$ cat src/rtl/bus_initiator_pkg.sv
`default_nettype none
// ============================================================================
// Module      : bus_initiator_pkg
// Description : Shared femto peripheral-bus definitions. Holds the bus data
//               and access-size widths, the access-size encodings, the
//               response status codes and the initiator FSM state encoding.
// Revision    : 1.0 - initial release
// ============================================================================
package bus_initiator_pkg;

  // Bus data path and access-size field
  localparam int BUS_WIDTH     = 32;
  localparam int BUS_ACC_WIDTH = 2;

  localparam logic [BUS_ACC_WIDTH-1:0] BUS_ACC_1B = 2'd0;
  localparam logic [BUS_ACC_WIDTH-1:0] BUS_ACC_2B = 2'd1;
  localparam logic [BUS_ACC_WIDTH-1:0] BUS_ACC_4B = 2'd2;

  // Upstream response status codes
  localparam int BUS_ST_WIDTH = 2;

  localparam logic [BUS_ST_WIDTH-1:0] BUS_ST_OK      = 2'd0;
  localparam logic [BUS_ST_WIDTH-1:0] BUS_ST_FAULT   = 2'd1;
  localparam logic [BUS_ST_WIDTH-1:0] BUS_ST_TIMEOUT = 2'd2;

  // Width of the WAIT-state timeout counter (TIMEOUT is limited to 1..255)
  localparam int TMO_CNT_WIDTH = 8;

  // Initiator FSM state encoding
  typedef enum logic [1:0] {
    ST_IDLE = 2'd0,
    ST_REQ  = 2'd1,
    ST_WAIT = 2'd2,
    ST_DONE = 2'd3
  } bus_init_state_e;

endpackage : bus_initiator_pkg
`default_nettype wire

$ cat src/rtl/bus_initiator.sv
`default_nettype none
// ============================================================================
// Module      : bus_initiator
// Description : Single-outstanding femto-bus initiator. Accepts one command
//               via valid/ready, issues a one-cycle bus request, waits for
//               resp / fault / timeout and returns one status+data beat.
// Ports       :
//   clk, rst                    - clock, synchronous active-high reset
//   cmd_valid/cmd_ready         - command handshake
//   cmd_addr/w_rb/acc/wdata     - command fields
//   rsp_valid/rsp_ready         - response handshake
//   rsp_rdata/rsp_status        - response payload
//   req/addr/w_rb/acc/wdata     - bus request (fields registered)
//   resp/fault/rdata            - bus responder inputs
// Revision    : 1.0 - initial release
// ============================================================================
module bus_initiator
  import bus_initiator_pkg::*;
#(
  parameter int ADDR_WIDTH = 32,
  parameter int TIMEOUT    = 16
) (
  input  logic                     clk,
  input  logic                     rst,
  // command side
  input  logic                     cmd_valid,
  output logic                     cmd_ready,
  input  logic [ADDR_WIDTH-1:0]    cmd_addr,
  input  logic                     cmd_w_rb,
  input  logic [BUS_ACC_WIDTH-1:0] cmd_acc,
  input  logic [BUS_WIDTH-1:0]     cmd_wdata,
  // response side
  output logic                     rsp_valid,
  input  logic                     rsp_ready,
  output logic [BUS_WIDTH-1:0]     rsp_rdata,
  output logic [BUS_ST_WIDTH-1:0]  rsp_status,
  // femto bus
  output logic                     req,
  output logic [ADDR_WIDTH-1:0]    addr,
  output logic                     w_rb,
  output logic [BUS_ACC_WIDTH-1:0] acc,
  output logic [BUS_WIDTH-1:0]     wdata,
  input  logic                     resp,
  input  logic                     fault,
  input  logic [BUS_WIDTH-1:0]     rdata
);

  // Counter value on the last WAIT cycle before the transaction is aborted
  localparam logic [TMO_CNT_WIDTH-1:0] TMO_LAST = TMO_CNT_WIDTH'(TIMEOUT - 1);

  bus_init_state_e            state_q, state_d;
  logic [ADDR_WIDTH-1:0]      addr_q, addr_d;
  logic                       w_rb_q, w_rb_d;
  logic [BUS_ACC_WIDTH-1:0]   acc_q, acc_d;
  logic [BUS_WIDTH-1:0]       wdata_q, wdata_d;
  logic [TMO_CNT_WIDTH-1:0]   cnt_q, cnt_d;
  logic [BUS_ST_WIDTH-1:0]    status_q, status_d;
  logic [BUS_WIDTH-1:0]       rdata_q, rdata_d;

  // Read data is only meaningful for reads; writes always report zero.
  logic [BUS_WIDTH-1:0]       w_rdata_cap;
  assign w_rdata_cap = w_rb_q ? '0 : rdata;

  always_ff @(posedge clk) begin
    if (rst) begin
      state_q  <= ST_IDLE;
      addr_q   <= '0;
      w_rb_q   <= 1'b0;
      acc_q    <= '0;
      wdata_q  <= '0;
      cnt_q    <= '0;
      status_q <= BUS_ST_OK;
      rdata_q  <= '0;
    end else begin
      state_q  <= state_d;
      addr_q   <= addr_d;
      w_rb_q   <= w_rb_d;
      acc_q    <= acc_d;
      wdata_q  <= wdata_d;
      cnt_q    <= cnt_d;
      status_q <= status_d;
      rdata_q  <= rdata_d;
    end
  end

  always_comb begin
    state_d  = state_q;
    addr_d   = addr_q;
    w_rb_d   = w_rb_q;
    acc_d    = acc_q;
    wdata_d  = wdata_q;
    cnt_d    = cnt_q;
    status_d = status_q;
    rdata_d  = rdata_q;

    unique case (state_q)
      ST_IDLE: begin
        if (cmd_valid) begin
          addr_d  = cmd_addr;
          w_rb_d  = cmd_w_rb;
          acc_d   = cmd_acc;
          wdata_d = cmd_wdata;
          state_d = ST_REQ;
        end
      end
      ST_REQ: begin
        // fault is only meaningful alongside req and wins over resp
        if (fault) begin
          status_d = BUS_ST_FAULT;
          rdata_d  = '0;
          state_d  = ST_DONE;
        end else if (resp) begin
          status_d = BUS_ST_OK;
          rdata_d  = w_rdata_cap;
          state_d  = ST_DONE;
        end else begin
          cnt_d    = '0;
          state_d  = ST_WAIT;
        end
      end
      ST_WAIT: begin
        if (resp) begin
          status_d = BUS_ST_OK;
          rdata_d  = w_rdata_cap;
          state_d  = ST_DONE;
        end else if (cnt_q == TMO_LAST) begin
          status_d = BUS_ST_TIMEOUT;
          rdata_d  = '0;
          state_d  = ST_DONE;
        end else begin
          cnt_d    = cnt_q + 1'b1;
        end
      end
      ST_DONE: begin
        if (rsp_ready) begin
          state_d = ST_IDLE;
        end
      end
      default: state_d = ST_IDLE;
    endcase
  end

  // Decoded from the state register only; no path from cmd_valid.
  assign cmd_ready  = (state_q == ST_IDLE) & ~rst;
  assign req        = (state_q == ST_REQ);
  assign rsp_valid  = (state_q == ST_DONE);
  assign rsp_status = status_q;
  assign rsp_rdata  = rdata_q;
  assign addr       = addr_q;
  assign w_rb       = w_rb_q;
  assign acc        = acc_q;
  assign wdata      = wdata_q;

endmodule : bus_initiator
`default_nettype wire

$ cat config.mk
export PLATFORM = asap7
export DESIGN_NAME = bus_initiator
export DESIGN_NICKNAME = d
export VERILOG_FILES = /design/src/rtl/bus_initiator_pkg.sv /design/src/rtl/bus_initiator.sv
export SDC_FILE = /design/constraint.sdc
export NUM_CORES = 1
export LEC_CHECK = 0
export BUFFER_PORTS_ARGS = -buffer_cell BUFx4_ASAP7_75t_R
export CELL_PAD_IN_SITES_DETAIL_PLACEMENT = 0
export CELL_PAD_IN_SITES_GLOBAL_PLACEMENT = 1
export CORE_UTILIZATION = 39
export CORNER = BC
export CTS_BUF_LIST = BUFx4_ASAP7_75t_R BUFx8_ASAP7_75t_R
export DETAILED_ROUTE_END_ITERATION = 7
export PLACE_DENSITY = 0.92
export SLEW_MARGIN = 10
export SYNTH_ARGS = -nofsm -noshare
export SYNTH_HDL_FRONTEND = slang
export SYNTH_SLANG_ARGS = --single-unit
$ cat constraint.sdc
# times in ps, capacitances in fF
create_clock -name clk -period 297 [get_ports clk]
set_input_delay 14.85 -clock clk [delete_from_list [all_inputs] [get_ports clk]]
set_output_delay 14.85 -clock clk [all_outputs]
set_load 1 [all_outputs]
==> impl_metrics.ini <==
[floorplanning]
dieWidth_um = 15.50
rows = 49
initial_core_util_pct = 39.97
pin_count = 209
die_h_um = 15.50
die-area_sq_um = 240.3
coreArea_sq_um = 177.9

[route]
m3_length_um = 882
drt_pre_antenna_iters = 4
drc_errors = 0
post_drt_wl_per_cell_um = 1.694
via_per_inst = 5.890
first_iter_violations = 153
wl_m4_um = 171
drt-total-wl_um = 1791
vias = 6226
m2Wirelength_um = 603
ant_nets = 0

[cells_and_area]
drive_gt1_share_pct = 52.97
design_area_sq_um = 108.0
diodes = 0
layout.cells.most_common_list = 218 x BUFx4, 187 x BUFx2, 139 x INVx1
fill_cells = 809
fin_util_pct = 60.73
area_delta_synth_final_pct = 51.94
layout_commonest_cell = BUFx4
nNetsFinal = 1059

[synth]
yosysUniqueCellTypes = 24
synth_area_leaders = DFFHQNx1 46%, NAND2x1 13%, OA211x2 12%, INVx1 8.6%, AOI21x1 5.4%
syn-num-nets = 685
syn_inst = 580
yosysSeqAreaShare_pct = 45.52
ys_seq_elements = 111
syn-cell-area_sq_um = 71.11
yosysWarnings = 1
synth_top_area_share_pct = 45.52
avgSynthCellArea_sq_um = 0.1226
yosys.area.top_type = DFFHQNx1

[setup_path]
critPathBufInv = 1
cpMostUsedCell = OR3x1
crit_family = simple AND/OR/NAND/NOR gates
end_kind = flip-flop
crit_chain = OR4x1, OR3x1, AO22x2, BUFx3, OR3x1, AOI21x1
start_kind = flip-flop
worstPathRequired_ps = 335
slowest_delay_ps = 54
critical_path_peak_fanout = 19
cp.arrival_ps = 312
path_class = flip-flop to flip-flop
slowest_stage = DFFHQNx1

[outcome]
outcome = complete, no violations

[timing]
rsz0062_at_grt = no
fmax_mhz = 3655
fin_worst_skew_ps = 3.870
maxSlewViolCount = 0
final_hold_viol_count = 0
tightest_slew_ps = 127.0
setup_viol = 0
fin_tns_setup_ps = 0
period_needed_ps = 273.6
post-route-period-util_pct = 92.13
slew_headroom_pct = 60.30

[place]
gp_congestion = 0.5678
hpwlAfterDp_um = 1232
io_buffer_count = 208
place_area_sq_um = 92.55

[pwr]
power.density_nw_per_um2 = 13650
p_leak_nw = 67.07
vdd_drop_max_mv = 4.947

[clocking]
cts_buffer_depth = 2
numCtsBuffers = 9
cts_tree = done
cts.sinks = 111
insertion_delay_ps = 50
root_buffer = BUFx4
htree_levels = 3
clkTransAtPathRegs_ps = 24

[global_route]
grt_pass1_vias = 6129
grt_pass1_wl_um = 2871
grt_max_degree = 50
grt_usage_pct = 9.025
grt_overflow = 0

[worst_hold_path]
hold_path_class = primary input to flip-flop

[run]
maxCapViolations = 0
[metrics by stage]
step	instances	power [mW]	hold slack [ps]	setup WS [ps]
floorplan	580	0.9666	10.70	81.02
global placement	854	1.108	28.73	41.60
detailed placement	854	1.112	28.55	36.37
CTS	1045	1.471	-11.34	29.99
global route	1057	1.517	0.03308	18.48
finish	1057	1.475	1.774	23.37
[tightest hold or removal path: stages]
cell,delay [ps]
BUFx2,10
BUFx4,17
INVx1,5
OR3x1,11
AOI21x1,6
[cells by family (layout without fill, tap and decap cells)]
| kind of cell | after synthesis | after routing | synth area share (%) |
|---|---|---|---|
| AND/OR/NAND/NOR | 164 | 164 | 20.52 |
| flip-flops | 111 | 111 | 45.52 |
| buffers and inverters | 181 | 560 | 13.76 |
| AO/OA/AOI/OAI | 124 | 124 | 20.20 |
[per-layer routing]
metal	share of wire (%)	GRT usage [%]	up-vias
M1	-	-	2564
M2	34	17.74	3128
M3	49	18.60	397
M4	9.5	3.263	137
M5	7.4	4.420	0
M6	0	0	0
M7	0	0	-
[worst paths after layout]
kind / slack, ps / to / cells past startpoint / from
hold / removal: 2 / rsp_rdata[11]$_SDFFE_PP0P_ / 5 / rdata[11]
setup reg to reg: 23 / rsp_rdata[8]$_SDFFE_PP0P_ / 6 / cnt_q[0]$_SDFFE_PP0P_
hold reg to reg: 49 / rsp_rdata[3]$_SDFFE_PP0P_ / 3 / rsp_rdata[3]$_SDFFE_PP0P_
setup / recovery: 23 / rsp_rdata[8]$_SDFFE_PP0P_ / 6 / cnt_q[0]$_SDFFE_PP0P_
[cell usage after synthesis]
cell type	instances
OR2x2	2
AO22x2	1
INVx1	139
BUFx4f	3
AO21x1	3
AO32x1	1
AOI21x1	33
NOR2x1	2
NAND2x1	105
BUFx12f	2
AO22x1	1
BUFx6f	2
BUFx2	34
OR4x1	2
AND2x2	5
OAI21x1	7
OA21x2	4
INVx2	1
AND3x1	5
DFFHQNx1	111
NOR3x1	2
OR3x1	40
OA211x2	74
NAND3x1	1
[where the power goes]
group / internal, mW / total [mW] / leakage (nW) / switching, mW
combinational: 0.270 / 0.467 / 47.6 / 0.198
sequential: 0.643 / 0.681 / 18.0 / 0.0378
clock: 0.135 / 0.326 / 1.46 / 0.192
total: 1.05 / 1.47 / 67.1 / 0.427
[flip-flops by register name (all words and copies together), names as in the netlist]
name,cells
acc,2
addr,32
cnt_q,8
rsp_rdata,32
rsp_status,2
state_q,2
w_rb,1
wdata,32
[timing repair]
item,CTS,global route
setup buffers,0,0
hold buffers,175,12
endpoints found under the hold margin,101,12
resized for setup,0,0
[layout make-up]
| type | count | area (sq um) | share of cell area, % |
|---|---|---|---|
| Timing Repair Buffer | 404 | 35.82 | 33.16 |
| Clock inverter | 3 | 0.3062 | 0.2834 |
| Sequential cell | 111 | 32.37 | 29.96 |
| Inverter | 140 | 6.138 | 5.682 |
| Tap cell | 98 | 2.858 | 2.645 |
| Multi-Input combinational cell | 288 | 29.00 | 26.84 |
| Clock buffer | 13 | 1.545 | 1.430 |
(Power assumes the default switching activity.)
